File: src/rtl/spi_slave_fifo_if.sv
// Host-side bus of spi_slave_fifo: TX write channel, RX read channel and FIFO levels.
interface spi_slave_fifo_if #(
  parameter int unsigned DATA_W  = 8,
  parameter int unsigned FIFO_AW = 2
);
  logic              tx_valid;
  logic              tx_ready;
  logic [DATA_W-1:0] tx_data;
  logic              rx_valid;
  logic              rx_ready;
  logic [DATA_W-1:0] rx_data;
  logic [FIFO_AW:0]  tx_level;
  logic [FIFO_AW:0]  rx_level;

  modport master (
    output tx_valid, tx_data, rx_ready,
    input  tx_ready, rx_valid, rx_data, tx_level, rx_level
  );

  modport slave (
    input  tx_valid, tx_data, rx_ready,
    output tx_ready, rx_valid, rx_data, tx_level, rx_level
  );
endinterface

File: src/rtl/spi_slave_fifo.sv
// SPI slave with TX/RX FIFOs; SPI pins are oversampled in the sys_clk_i domain.
// Define SPI_SLV_FRAME_ERR_EN to build the partial-frame error detector on frame_err.
module spi_slave_fifo #(
  parameter int unsigned       DATA_W        = 8,
  parameter int unsigned       FIFO_DEPTH    = 4,
  parameter int unsigned       FIFO_AW       = 2,
  parameter logic [DATA_W-1:0] UNDERRUN_WORD = '0
) (
  input  logic sys_clk_i,
  input  logic sys_rst_i,
  input  logic sck_i,
  input  logic ssn_i,
  input  logic mosi_i,
  output logic miso_o,
  output logic miso_oe_o,
  input  logic slave_mode,
  input  logic cpol,
  input  logic cpha,
  input  logic lsb_first,
  spi_slave_fifo_if.slave host,
  output logic rx_overflow,
  output logic tx_underrun,
  output logic frame_err,
  output logic busy
);
  localparam int unsigned      CntW     = $clog2(DATA_W + 1);
  localparam logic [CntW-1:0]  WordBits = CntW'(DATA_W);
  localparam logic [CntW-1:0]  LastBit  = CntW'(DATA_W - 1);
  localparam logic [FIFO_AW:0] Depth    = (FIFO_AW + 1)'(FIFO_DEPTH);

  typedef enum logic [1:0] {StIdle, StLoad, StShift} state_e;

  state_e            state_q;
  logic [CntW-1:0]   bit_cnt_q;
  logic              reload_pend_q, skip_q;
  logic [DATA_W-1:0] tx_shift_q, rx_shift_q;

  logic sck_s1, sck_s2, sck_s3, ssn_s1, ssn_s2, ssn_s3, mosi_s1, mosi_s2;

  always_ff @(posedge sys_clk_i) begin
    if (sys_rst_i) begin
      {sck_s1, sck_s2, sck_s3} <= {3{cpol}};
      {ssn_s1, ssn_s2, ssn_s3} <= 3'b111;
      {mosi_s1, mosi_s2}       <= 2'b00;
    end else begin
      {sck_s1, sck_s2, sck_s3} <= {sck_i, sck_s1, sck_s2};
      {ssn_s1, ssn_s2, ssn_s3} <= {ssn_i, ssn_s1, ssn_s2};
      {mosi_s1, mosi_s2}       <= {mosi_i, mosi_s1};
    end
  end

  logic lead_edge, trail_edge, sample_edge, shift_edge, abort, ssn_fall;
  assign lead_edge   = (sck_s3 == cpol) && (sck_s2 != cpol);
  assign trail_edge  = (sck_s3 != cpol) && (sck_s2 == cpol);
  assign sample_edge = cpha ? trail_edge : lead_edge;
  assign shift_edge  = cpha ? lead_edge : trail_edge;
  assign abort       = ssn_s2 || !slave_mode;
  assign ssn_fall    = ssn_s3 && !ssn_s2;

  // FIFO storage and occupancy
  logic [DATA_W-1:0]  tx_mem [FIFO_DEPTH];
  logic [DATA_W-1:0]  rx_mem [FIFO_DEPTH];
  logic [FIFO_AW-1:0] tx_wr_q, tx_rd_q, rx_wr_q, rx_rd_q;
  logic [FIFO_AW:0]   tx_level_q, rx_level_q;
  logic               tx_empty, tx_full, rx_empty, rx_full;
  logic               tx_push, tx_pop, rx_push, rx_pop;
  logic               load_req, rx_push_req;
  logic [DATA_W-1:0]  load_word, rx_next;

  assign tx_empty  = (tx_level_q == '0);
  assign tx_full   = (tx_level_q == Depth);
  assign rx_empty  = (rx_level_q == '0);
  assign rx_full   = (rx_level_q == Depth);
  assign load_word = tx_empty ? UNDERRUN_WORD : tx_mem[tx_rd_q];
  assign rx_next   = lsb_first ? {mosi_s2, rx_shift_q[DATA_W-1:1]}
                               : {rx_shift_q[DATA_W-2:0], mosi_s2};

  // A TX word is taken once on entry (LOAD) and again on the shift edge after a full word.
  assign load_req    = !abort && ((state_q == StLoad) ||
                       ((state_q == StShift) && shift_edge && reload_pend_q));
  assign rx_push_req = !abort && (state_q == StShift) && sample_edge && !reload_pend_q &&
                       (bit_cnt_q == LastBit);

  assign tx_push = host.tx_valid && !tx_full;
  assign tx_pop  = load_req && !tx_empty;
  assign rx_push = rx_push_req && !rx_full;
  assign rx_pop  = host.rx_ready && !rx_empty;

  always_ff @(posedge sys_clk_i) begin
    if (sys_rst_i) begin
      tx_wr_q     <= '0;
      tx_rd_q     <= '0;
      rx_wr_q     <= '0;
      rx_rd_q     <= '0;
      tx_level_q  <= '0;
      rx_level_q  <= '0;
      rx_overflow <= 1'b0;
    end else begin
      if (tx_push) begin
        tx_mem[tx_wr_q] <= host.tx_data;
        tx_wr_q         <= tx_wr_q + 1'b1;
      end
      if (tx_pop) tx_rd_q <= tx_rd_q + 1'b1;
      if (rx_push) begin
        rx_mem[rx_wr_q] <= rx_next;
        rx_wr_q         <= rx_wr_q + 1'b1;
      end
      if (rx_pop) rx_rd_q <= rx_rd_q + 1'b1;
      if (rx_push_req && rx_full) rx_overflow <= 1'b1;
      tx_level_q <= tx_level_q + {{FIFO_AW{1'b0}}, tx_push} - {{FIFO_AW{1'b0}}, tx_pop};
      rx_level_q <= rx_level_q + {{FIFO_AW{1'b0}}, rx_push} - {{FIFO_AW{1'b0}}, rx_pop};
    end
  end

  always_ff @(posedge sys_clk_i) begin
    if (sys_rst_i) begin
      state_q       <= StIdle;
      bit_cnt_q     <= '0;
      reload_pend_q <= 1'b0;
      skip_q        <= 1'b0;
      tx_shift_q    <= '0;
      rx_shift_q    <= '0;
      tx_underrun   <= 1'b0;
    end else begin
      if (load_req && tx_empty) tx_underrun <= 1'b1;
      if (abort) begin
        state_q       <= StIdle;
        bit_cnt_q     <= '0;
        reload_pend_q <= 1'b0;
      end else begin
        unique case (state_q)
          StIdle: if (ssn_fall) state_q <= StLoad;
          StLoad: begin
            tx_shift_q    <= load_word;
            bit_cnt_q     <= '0;
            reload_pend_q <= 1'b0;
            skip_q        <= cpha;  // cpha=1: first leading edge only presents the word
            state_q       <= StShift;
          end
          StShift: begin
            if (sample_edge && !reload_pend_q) begin
              rx_shift_q <= rx_next;
              bit_cnt_q  <= bit_cnt_q + 1'b1;
              if (bit_cnt_q == LastBit) reload_pend_q <= 1'b1;
            end else if (shift_edge) begin
              if (reload_pend_q) begin
                tx_shift_q    <= load_word;
                bit_cnt_q     <= '0;
                reload_pend_q <= 1'b0;
              end else if (skip_q) begin
                skip_q <= 1'b0;
              end else begin
                tx_shift_q <= lsb_first ? (tx_shift_q >> 1) : (tx_shift_q << 1);
              end
            end
          end
          default: state_q <= StIdle;
        endcase
      end
    end
  end

`ifdef SPI_SLV_FRAME_ERR_EN
  logic frame_err_q;
  always_ff @(posedge sys_clk_i) begin
    if (sys_rst_i) frame_err_q <= 1'b0;
    else frame_err_q <= abort && (state_q != StIdle) && (bit_cnt_q != '0) &&
                        (bit_cnt_q != WordBits);
  end
  assign frame_err = frame_err_q;
`else
  assign frame_err = 1'b0;
`endif

  assign busy          = (state_q != StIdle);
  assign miso_oe_o     = busy;
  assign miso_o        = busy && (lsb_first ? tx_shift_q[0] : tx_shift_q[DATA_W-1]);
  assign host.tx_ready = !tx_full;
  assign host.rx_valid = !rx_empty;
  assign host.rx_data  = rx_empty ? '0 : rx_mem[rx_rd_q];
  assign host.tx_level = tx_level_q;
  assign host.rx_level = rx_level_q;
endmodule

File: src/flat_wrapper.sv
// flat-port wrapper written by rule: the top's interface ports become plain ports
module spi_slave_fifo_flat 
#(
  parameter int unsigned       DATA_W        = 8,
  parameter int unsigned       FIFO_DEPTH    = 4,
  parameter int unsigned       FIFO_AW       = 2,
  parameter logic [DATA_W-1:0] UNDERRUN_WORD = '0
)
  (sys_clk_i, sys_rst_i, sck_i, ssn_i, mosi_i, miso_o, miso_oe_o, slave_mode, cpol, cpha, lsb_first, rx_overflow, tx_underrun, frame_err, busy, host_tx_valid, host_tx_data, host_rx_ready, host_tx_ready, host_rx_valid, host_rx_data, host_tx_level, host_rx_level);
  spi_slave_fifo_if #(.DATA_W(DATA_W), .FIFO_AW(FIFO_AW)) host_i ();
  input  logic sys_clk_i;
  input  logic sys_rst_i;
  input  logic sck_i;
  input  logic ssn_i;
  input  logic mosi_i;
  output logic miso_o;
  output logic miso_oe_o;
  input  logic slave_mode;
  input  logic cpol;
  input  logic cpha;
  input  logic lsb_first;
  output logic rx_overflow;
  output logic tx_underrun;
  output logic frame_err;
  output logic busy;
  input wire logic [$bits(host_i.tx_valid)-1:0] host_tx_valid;
  input wire logic [$bits(host_i.tx_data)-1:0] host_tx_data;
  input wire logic [$bits(host_i.rx_ready)-1:0] host_rx_ready;
  output wire logic [$bits(host_i.tx_ready)-1:0] host_tx_ready;
  output wire logic [$bits(host_i.rx_valid)-1:0] host_rx_valid;
  output wire logic [$bits(host_i.rx_data)-1:0] host_rx_data;
  output wire logic [$bits(host_i.tx_level)-1:0] host_tx_level;
  output wire logic [$bits(host_i.rx_level)-1:0] host_rx_level;
  assign host_i.tx_valid = host_tx_valid;
  assign host_i.tx_data = host_tx_data;
  assign host_i.rx_ready = host_rx_ready;
  assign host_tx_ready = host_i.tx_ready;
  assign host_rx_valid = host_i.rx_valid;
  assign host_rx_data = host_i.rx_data;
  assign host_tx_level = host_i.tx_level;
  assign host_rx_level = host_i.rx_level;
  spi_slave_fifo #(.DATA_W(DATA_W), .FIFO_DEPTH(FIFO_DEPTH), .FIFO_AW(FIFO_AW), .UNDERRUN_WORD(UNDERRUN_WORD)) u_core (.sys_clk_i(sys_clk_i), .sys_rst_i(sys_rst_i), .sck_i(sck_i), .ssn_i(ssn_i), .mosi_i(mosi_i), .miso_o(miso_o), .miso_oe_o(miso_oe_o), .slave_mode(slave_mode), .cpol(cpol), .cpha(cpha), .lsb_first(lsb_first), .host(host_i), .rx_overflow(rx_overflow), .tx_underrun(tx_underrun), .frame_err(frame_err), .busy(busy));
endmodule
File: config.mk
export PLATFORM = asap7
export DESIGN_NAME = spi_slave_fifo_flat
export DESIGN_NICKNAME = d
export VERILOG_FILES = /design/src/rtl/spi_slave_fifo_if.sv /design/src/rtl/spi_slave_fifo.sv /design/src/flat_wrapper.sv
export SDC_FILE = /design/constraint.sdc
export NUM_CORES = 1
export LEC_CHECK = 0
export BUFFER_PORTS_ARGS = -buffer_cell BUFx4_ASAP7_75t_R
export CAP_MARGIN = 20
export CELL_PAD_IN_SITES_DETAIL_PLACEMENT = 1
export CELL_PAD_IN_SITES_GLOBAL_PLACEMENT = 1
export CORE_ASPECT_RATIO = 0.5
export CORE_MARGIN = 3
export CORE_UTILIZATION = 48
export CORNER = TC
export DETAILED_ROUTE_END_ITERATION = 12
export GPL_ROUTABILITY_DRIVEN = 1
export HOLD_SLACK_MARGIN = 6.0
export PLACE_DENSITY = 0.89
export REMOVE_ABC_BUFFERS = 1
export SYNTH_ARGS = -nofsm -noshare
export SYNTH_HDL_FRONTEND = slang
export SYNTH_SLANG_ARGS = --single-unit
File: constraint.sdc
# times in ps, capacitances in fF
create_clock -name sys_clk_i -period 420 [get_ports sys_clk_i]
set_clock_uncertainty 5 [all_clocks]
set_input_delay 42 -clock sys_clk_i [delete_from_list [all_inputs] [get_ports sys_clk_i]]
set_output_delay 42 -clock sys_clk_i [all_outputs]
set_load 2 [all_outputs]
==> results of run 1 <==
[cells in the mapped netlist (all sizes together) (7+ instances only)]
master and instances:
OR3 14, BUF 37, INV 63, OR5 7, NOR2 43, DFFHQN 116
OR2 15, AO21 54, OA211 40, XNOR2 8, AND2 17, OAI21 13
OA21 56, AND3 16, AOI21 7, AND4 7, NAND2 101
[registers in the layout, indices dropped and copies added (netlist names), 2 cells and up, named ones only]
signal,count
u_core.rx_shift_q,8
u_core.tx_shift_q,8
u_core.host.tx_level,3
u_core.rx_mem,32
u_core.rx_rd_q,2
u_core.tx_mem,32
u_core.bit_cnt_q,4
u_core.host.rx_level,3
u_core.tx_rd_q,2
u_core.tx_wr_q,2
u_core.rx_wr_q,2
u_core.state_q,2
[area by class of cell]
cell class	instances	area [sq um]
tie cells	1	0.04374
clock inverters	8	1.021
clock buffers	24	5.555
well taps	66	1.925
flip-flops and latches	116	33.83
inverters	63	2.770
repair buffers	77	6.867
fillers	1114	70.63
multi-input cells	418	40.96
[worst max-delay path: stages (launching register included)]
cell	delay, ps
DFFHQNx1	75
INVx2	21
OR5x1	44
AO21x1	33
AOI211x1	24
NOR2x1	22
OR2x2	29
FAx1	25
XNOR2x2	42
XNOR2x2	28
AND2x2	19
[worst min-delay path by stage]
stage / start / endpoint / slack, ps / cells past startpoint
floorplan: sys_rst_i / u_core.rx_overflow / 32 / 1
global placement: u_core.ssn_s1 / u_core.ssn_s2 / 43 / 1
detailed placement: u_core.ssn_s1 / u_core.ssn_s2 / 42 / 1
CTS: slave_mode / u_core.state_q[1] / 6 / 3
global route: slave_mode / u_core.state_q[1] / 8 / 3
finish: slave_mode / u_core.state_q[1] / 8 / 3
[cells by family (layout without fill, tap and decap cells)]
group / Yosys count / in the layout / synth area share [%]
flip-flops: 116 / 116 / 41.52
XOR/XNOR: 9 / 9 / 1.790
other: 1 / 1 / 0.05370
adder cells (fa/ha/maj): 1 / 1 / 0.2506
buffers and inverters: 100 / 172 / 8.144
AND/OR/NAND/NOR: 229 / 229 / 25.29
AO/OA/AOI/OAI: 179 / 179 / 22.95
[per-stage QoR]
step	instance area, sq um	util, %	setup WS (ps)	cells	power [mW]
after floorplan	77.59	-	37.08	598	0.5841
after global placement	84.20	51.47	32.68	711	0.6089
after detailed placement	84.20	51.47	25.43	711	0.6116
after CTS	92.96	56.83	40.17	773	1.061
after global routing	92.96	56.83	24.91	773	1.082
final	92.96	56.83	39.39	773	1.056
[repair_timing]
action	4_1_cts	5_1_grt
setup endpoints to repair	0	0
hold endpoints to repair	47	0
setup buffers	0	0
gates resized for setup	0	0
hold buffers	30	0
[routing by layer]
layer / track usage [%] / share of wire, %
M3: 10.68 / 50
M2: 11.34 / 40
M5: 2.002 / 4.1
M4: 1.436 / 6.2
M6: 0 / 0
M7: 0 / 0
[layout by cell type, fill, tap and decap left out, types with 17 or more instances in the layout]
cell type / synthesis / routed
NOR2x1: 43 / 43
AND2x2: 17 / 17
BUFx2: 25 / 30
NAND2x1: 101 / 101
DFFHQNx1: 116 / 116
OA211x2: 40 / 40
AO21x1: 54 / 54
BUFx4: 0 / 40
BUFx10: 0 / 17
OA21x2: 56 / 56
INVx1: 62 / 62
[power groups by stage]
stage | clock network, mW | logic [mW] | registers, mW
3_3_place_gp | 0 | 0.151 | 0.458
2_1_floorplan | 0 | 0.129 | 0.455
3_5_place_dp | 0 | 0.153 | 0.459
4_1_cts | 0.451 | 0.161 | 0.449
6_report | 0.448 | 0.160 | 0.449
5_1_grt | 0.462 | 0.169 | 0.451
==> metrics, run 1 <==
status=finished, final reports clean; M2 wire length=between 600 and 700 microns; Sw Share=around 25%; TNS Setup=0 ps; Final HPWL DP=around 1100 microns; Reg2Reg Capture Point=u_core.host.tx_level[2]; core area=around 160 sq um; Syn Inst Count=approximately 640; Area contributors post-synth=DFFHQNx1 42%, NAND2x1 11%, OA21x2 7.0%, AO21x1 5.8%, OA211x2 5.7%; crit path max fanout=6; IO Pins=roughly 40; Area Growth Syn to Fin=14.12%; kind of critical path=reg2reg; startpoint types=flop; post-synth top area share=~42%; Data arrival, critical path=445 ps; synthesized area per cell=~0.13 sq um; Die Width=24.42 microns; vias in the first global route=about 5400; Async SR Flop Fraction=0%; DRT Wirelength=roughly 1600 microns; Worst R2R Path Depth=10; Final ANT Viol Nets=0; Die H=between 15 and 20 microns; Critical Path Sink=u_core.host.tx_level[2]; FF-to-FF Start=u_core.state_q[0]; crit end category=flop; wire per inst=about 2.1 microns; pwr dens=11360 nW/um^2; beginning of the critical path=u_core.state_q[0]; port bufs=39; Unique masters post-synth=31; Peak VDD IR=around 4.0 mV; H-tree levels=4; DR vias=5526; DR DRC count=0; clock buffer count from CTS=17; Synth Register Bits=116; Placer Congestion=around 0.53; Logic pwr share=between 10% and 20%; RSZ-0062 raised after global routing=no; cell accounting for the most synthesized area=DFFHQNx1; HP Class=in2reg; fin crit period=380.6 ps; starting density of the core=approximately half; Clk Tree Root Cell=BUFx4; Int Power=between 0.7 and 0.8 mW; synthesized area=around 81 sq um; Slew HR=a little over half; later-pin clock latency in the skew report=around 84 ps; largest net degree at the start of global routing=33; Rows=33; M4 Wirelength=between 90 and 100 microns; synth warn=1; Clk network pwr share=between 40 and 50%; share of power burned in registers=between 40% and 50%; ratio of cells with drive above 1 in the final layout=34.79%; post-synthesis sequential area ratio=41.52%; clock-pin slew on the worst setup and hold paths=15 ps; # diodes=0; Hold WS=roughly 8.5 ps; gr ovfl total=0; fin nets=approximately 710; Tcrit/Tclk final=slightly above 90%; Tightest Pin Transition=between 100 and 150 ps; Pre-Repair DR Iteration Count=3; top_reg_cell synth=DFFHQNx1; CTS sink count=approximately 120; flop2flop setup slack=39 ps; WL M3=793 microns; Total GRT Usage=between 5 and 6%; Clock Tree Buf Depth=2; vias per cell=7.149; die area=around 370 sq um; max-slew violation count=0; P_sw=between 0.2 and 0.3 mW; Setup Viol. Count Final=0; CTS tree=done; final hold vios=0; leakage=92.35 nW; max frequency=about 2600 MHz; first-pass GRT wire length=2565 microns; Initial DRC Count=~120; Max-cap violations=0; Critical Path RT=484 ps
Power figures use the tool's default switching activity.
==> run 2: changes to the inputs <==
==> constraint.sdc (replaced) <==
# times in ps, capacitances in fF
create_clock -name sys_clk_i -period 420 [get_ports sys_clk_i]
set_clock_uncertainty 5 [all_clocks]
set_input_delay 21 -clock sys_clk_i [delete_from_list [all_inputs] [get_ports sys_clk_i]]
set_output_delay 21 -clock sys_clk_i [all_outputs]
set_load 2 [all_outputs]
==> run 2 against run 1 <==
- register-to-register slack lost 13 ps
- core utilization grew 0.90 points
- die area is the same
- worst setup slack lost 13 ps
- highest routed layer unchanged
==> metrics, run 2 (same netlist as run 1, synthesis figures left out) <==
Critical Path RT=483 ps (about the same); final core occ=57.73% (+0.90 points); setup repair bufs after CTS=0 (unchanged); Final ANT Viol Nets=0 (unchanged); largest net degree at the start of global routing=33 (unchanged); Sw Share=24.40% (-0.34 points); wire per inst=2.089 microns (+1.2%); gr ovfl total=0 (unchanged); highest metal used=M5; startpoint types=flop; Slew HR=52.81% (-1.2 points); status=finished, final reports clean; Peak VDD IR=3.679 mV (-7.3%); HP Class=in2reg; Die H=15.21 microns (unchanged); Reg2Reg Capture Point=u_core.host.tx_level[2]; later-pin clock latency in the skew report=83 ps (about the same); placed cell areas=84.37 sq um (+0.21%); die area=371.5 sq um (unchanged); Tightest Pin Transition=151.0 ps (+3.746 ps); Clk Tree Root Cell=BUFx4; Total GRT Usage=5.580% (+0.32 points); beginning of the critical path=u_core.sck_s2; Critical Path Sink=u_core.host.tx_level[2]; Pre-Repair DR Iteration Count=4 (+1); clock-pin slew on the worst setup and hold paths=14 ps (about the same); pwr dens=11230 nW/um^2 (-1.1%); DRT Wirelength=1667 microns (+4.5%); ratio of cells with drive above 1 in the final layout=37.02% (+2.2 points); Hold WS=11.27 ps (+2.784 ps); Place WS=27.17 ps (+1.735 ps); most frequent cells in the layout=116 x DFFHQNx1, 101 x NAND2x1, 62 x INVx1; Worst R2R Path Depth=10 (unchanged); clock buffer count from CTS=17 (unchanged); max-slew violation count=0 (unchanged); Logic pwr share=16.6% (+1.5 points); WHS Path Cells=4 (+1); DR vias=5651 (+2.3%); CTS tree=done; Area Growth Syn to Fin=15.93%; flop2flop setup slack=26 ps (-13 ps); core area=163.6 sq um (unchanged); M4 Wirelength=115 microns (+16%); TNS Setup=0 ps (unchanged); post-route cell area=94.43 sq um (+1.6%); total power=1.061 mW (+0.42%); non-filler instance count after layout=798 (+3.2%); Max-cap violations=0 (unchanged); crit end category=flop; fin nets=740 (+3.6%); Int Power=0.8019 mW (+0.87%); leakage=94.05 nW (+1.8%); Setup Viol. Count Final=0 (unchanged); crit path max fanout=4 (-2); max frequency=2540 MHz (-3.3%); Data arrival, critical path=457 ps (+13 ps); fin crit period=393.8 ps (+13.15 ps); Placer Congestion=0.5264 (about the same); CTS sink count=116 (unchanged); fill count=1149 (+3.1%); starting density of the core=49.79% (unchanged); first-pass GRT wire length=2717 microns (+5.9%); WL M3=842 microns (+6.2%); vias per cell=7.081 (-0.94%); Initial DRC Count=128 (+9.4%); RSZ-0062 raised after global routing=no; H-tree levels=4 (unchanged); Die Width=24.42 microns (unchanged); port bufs=39 (unchanged); Clock Tree Buf Depth=2 (unchanged); cell total after placement=713 (+0.28%); Rows=33 (unchanged); Tcrit/Tclk final=93.75% (+3.1 points); # diodes=0 (unchanged); share of power burned in registers=42.4% (about the same); IO Pins=41 (unchanged); vias in the first global route=5539 (+2.9%); biggest regs=u_core.rx_mem x32, u_core.tx_mem x32; final hold vios=0 (unchanged); M2 wire length=657 microns (+3.1%); FF-to-FF Start=u_core.sck_s2; cts repair resizes=0 (unchanged); DR DRC count=0 (unchanged); kind of critical path=reg2reg; commonest non-fill, non-tap cell in the layout=DFFHQNx1; P_sw=0.2589 mW (-0.94%); final worst slack=26.23 ps (-13.15 ps); Clk network pwr share=41.1% (-1.3 points); Final HPWL DP=1059 microns (+0.34%)
## run 2: per-layer routing
metal / vias up / track usage, %
M3: 214 / 11.62
M7: - / 0
M1: 2296 / -
M4: 43 / 1.769
M5: 0 / 1.599
M6: 0 / 0
M2: 3098 / 11.96
## run 2: power by group through the flow
stage                     clock network [mW]  registers, mW  logic (mW)
after global routing                   0.450          0.452       0.186
after CTS                              0.437          0.449       0.174
after detailed placement                   0          0.459       0.153
after floorplan                            0          0.455       0.129
final                                  0.436          0.449       0.176
after global placement                     0          0.458       0.151
## run 2: cell type report
cell class                      instances  area, sq um  area share, %
Timing Repair Buffer                  103        8.792          9.310
Clock buffer                           25        5.570          5.898
Sequential cell                       116        33.83          35.82
Tie cell                                1      0.04374        0.04632
Clock inverter                          6       0.5540         0.5867
Multi-Input combinational cell        418        40.96          43.37
Tap cell                               66        1.925          2.038
Inverter                               63        2.770          2.933
## run 2: worst min-delay path by stage
stage                   from                  end  slack, ps
6_report           sys_rst_i        u_core.ssn_s1         11
4_1_cts            lsb_first  u_core.rx_mem[1][6]          8
3_3_place_gp   u_core.ssn_s1        u_core.ssn_s2         43
2_1_floorplan      sys_rst_i   u_core.rx_overflow         11
3_5_place_dp   u_core.ssn_s1        u_core.ssn_s2         44
5_1_grt            sys_rst_i        u_core.ssn_s1          7
## run 2: timing repair
action / in CTS / in global routing
endpoints found under the hold margin: 49 / 0
hold buffers: 54 / 0
endpoints found under the setup margin: 0 / 0
## run 2: critical path: stages (launching register included)
cell and delay (ps):
DFFHQNx1 61, INVx1 23, OR5x1 52, AO21x1 32
AOI211x1 36, NOR2x1 27, OR2x2 30, FAx1 23
XNOR2x2 42, XNOR2x2 28, AND2x2 19
==> run 3: changes to the inputs <==
- ABC_AREA: not set -> 1
==> run 3 against run 2 <==
- register-to-register slack worse by 2 ps
- combinational power up 86%
- critical path type unchanged
- synthesized cell count up 1.4%
- critical endpoint unchanged
- core utilization up 0.50 points
==> metrics, run 3 <==
Clk network pwr share=36.3% (-4.8 points); status=finished, final reports clean; Area contributors post-synth=DFFHQNx1 41%, AO21x1 16%, NOR2x1 5.9%, AOI21x1 5.0%, NAND2x1 4.2%; starting density of the core=50.11% (+0.32 points); setup repair bufs after CTS=0 (unchanged); H-tree levels=4 (unchanged); cell with the most instances after synthesis=AO21x1; max-slew violation count=0 (unchanged); max frequency=2528 MHz (-0.47%); vias in the first global route=5757 (+3.9%); share of power burned in registers=36.9% (-5.5 points); Die Width=24.54 microns (+0.46%); gr ovfl total=0 (unchanged); port bufs=39 (unchanged); P_sw=0.3498 mW (+35%); Clock Tree Buf Depth=2 (unchanged); cell accounting for the most synthesized area=DFFHQNx1; DR DRC count=0 (unchanged); HP Class=in2reg; most frequent cells in the layout=147 x AO21x1, 116 x DFFHQNx1, 56 x NOR2x1, 56 x BUFx2, 45 x INVx1; first-pass GRT wire length=2899 microns (+6.7%); synthesized area=82.46 sq um (+1.2%); Async SR Flop Fraction=0% (unchanged); Peak VDD IR=4.007 mV (+8.9%); CP Cell Sequence=XNOR2x2, AO21x1, NAND2x1, NOR2x1, OAI21x1, NOR2x1, NOR2x1, OR3x1, FAx1, NAND2x1, AND2x2, OA21x2; Synth Register Bits=116 (unchanged); CP most frequent cell=NOR2x1; Data arrival, critical path=459 ps (+2 ps); synth warn=1 (unchanged); commonest non-fill, non-tap cell in the layout=AO21x1; clock-pin slew on the worst setup and hold paths=15 ps (about the same); Rows=33 (unchanged); slowest CP cell=DFFHQNx1; IO Pins=41 (unchanged); vias per cell=7.323 (+3.4%); Slew HR=51.60% (-1.2 points); Syn Inst Count=644 (+1.4%); Final ANT Viol Nets=0 (unchanged); Critical Path RT=484 ps (about the same); later-pin clock latency in the skew report=83 ps (about the same); fin nets=746 (+0.81%); post-synth top area share=41.02% (-0.51 points); fill count=1160 (+0.96%); wire per inst=2.270 microns (+8.6%); Logic pwr share=26.8% (+10 points); TNS Setup=0 ps (unchanged); Total GRT Usage=5.901% (+0.32 points); Initial DRC Count=73 (-43%); crit path max fanout=6 (+2); Setup Viol. Count Final=0 (unchanged); routing usage on M2=12.35% (+0.39 points); ratio of cells with drive above 1 in the final layout=27.20% (-9.8 points); Placer Congestion=0.5258 (-0.11%); biggest regs=u_core.rx_mem x32, u_core.tx_mem x32; CTS sink count=116 (unchanged); FF/Latch Area=33.83 sq um (unchanged); Sw Share=28.56% (+4.2 points); Die H=15.27 microns (+0.37%); Tcrit/Tclk final=94.20% (+0.44 points); area of the multi-input gates=43.04 sq um (+5.1%); leakage=90.97 nW (-3.3%); pwr dens=12780 nW/um^2 (+14%); CTS tree=done; kind of critical path=reg2reg; DR vias=5895 (+4.3%); CP Buf/Inv Count=0 (-1); final hold vios=0 (unchanged); RSZ-0062 raised after global routing=no; Area Growth Syn to Fin=16.18%; Clk Tree Root Cell=BUFx4; grt M3 use=12.83% (+1.2 points); crit end category=flop; CP peak stage delay=60 ps (-2 ps); synthesized area per cell=0.1280 sq um (-0.18%); startpoint types=flop; GRT busiest layer=M3; largest net degree at the start of global routing=33 (unchanged); Unique masters post-synth=34 (+9.7%); Pre-Repair DR Iteration Count=4 (unchanged); delay-heaviest family, CP=simple AND/OR/NAND/NOR gates; clock buffer count from CTS=17 (unchanged); fin crit period=395.6 ps (+1.859 ps); Final HPWL DP=1135 microns (+7.2%); DRT Wirelength=1827 microns (+9.6%); post-synthesis sequential area ratio=41.02% (-0.51 points); Max-cap violations=0 (unchanged); top_reg_cell synth=DFFHQNx1; Int Power=0.8749 mW (+9.1%); Tightest Pin Transition=154.9 ps (+3.873 ps); top post-synthesis cells by count=147 x AO21x1, 116 x DFFHQNx1, 56 x NOR2x1; # diodes=0 (unchanged); core area=164.6 sq um (+0.59%); final core occ=58.22% (+0.50 points); M4 global-route usage=1.422% (-0.35 points); die area=374.6 sq um (+0.83%)
==> run 3: cell types whose count changed after synthesis, moves of 13 or more <==
cell	delta
OR2x2	-14
OR3x1	+19
AOI21x1	+28
INVx1	-17
NAND2x1	-61
OA211x2	-39
OAI21x1	+15
OA21x2	-30
NOR2x1	+13
AO21x1	+93
==> run 3: power by group through the flow <==
| stage | logic [mW] | clock network, mW | registers [mW] |
|---|---|---|---|
| 2_1_floorplan | 0.211 | 0 | 0.461 |
| 3_3_place_gp | 0.306 | 0 | 0.460 |
| 3_5_place_dp | 0.309 | 0 | 0.461 |
| 4_1_cts | 0.328 | 0.445 | 0.452 |
| 5_1_grt | 0.346 | 0.459 | 0.455 |
| 6_report | 0.328 | 0.445 | 0.452 |
==> run 3: repair_timing <==
action | CTS | global route
endpoints found under the hold margin | 74 | 0
resized for setup | 0 | 0
hold buffers | 55 | 0
==> run 3: path summary, 6_finish.rpt <==
path	to	slack, ps	from	cells past startpoint
worst min-delay path	u_core.mosi_s1	13	mosi_i	5
worst max register to register	u_core.host.tx_level[2]	24	u_core.sck_s3	12
worst min register to register	u_core.ssn_s2	42	u_core.ssn_s1	1
worst max-delay path	u_core.host.tx_level[2]	24	u_core.sck_s3	12
==> run 3: tightest hold or removal path, stage by stage <==
cell,delay (ps)
BUFx2,15
BUFx4,24
BUFx2,18
AND2x2,19
BUFx2,18
==> run 3: area by class of cell <==
cell class                      instances  area share (%)
Multi-Input combinational cell        441           44.92
Sequential cell                       116           35.31
Timing Repair Buffer                   99           8.796
Clock buffer                           25           5.966
Inverter                               50           2.374
Tap cell                               66           2.009
Clock inverter                          7          0.5783
Tie cell                                1         0.04566
==> run 3: kinds of logic (layout without fill, tap and decap cells) <==
kind of cell    Yosys count  in the layout  synth area share, %
xor+xnor                  7              7                1.379
compound gates          244            244                28.93
simple gates            189            189                21.64
buf+inv                  86            181                6.736
other cells               1              1              0.05304
fa+ha+maj                 1              1               0.2475
flops                   116            116                41.02
==> run 3: layer usage <==
| metal | vias up | routed length [microns] |
|---|---|---|
| M2 | 3261 | 699 |
| M4 | 49 | 115 |
| M6 | 0 | 0 |
| M5 | 0 | 52 |
| M7 | - | 0 |
| M1 | 2339 | - |
| M3 | 246 | 960 |
==> run 3: through the flow <==
stage / hold WS, ps / cells / total power [mW] / worst slack, ps / cell area, sq um
CTS: 9.622 / 805 / 1.225 / 30.03 / 95.81
global route: 9.186 / 805 / 1.260 / 10.53 / 95.81
floorplan: 10.71 / 608 / 0.6726 / 55.44 / 79.18
finish: 13.44 / 805 / 1.225 / 24.38 / 95.81
detailed placement: 42.09 / 718 / 0.7703 / 33.60 / 85.53
global placement: 40.79 / 718 / 0.7657 / 43.88 / 85.53
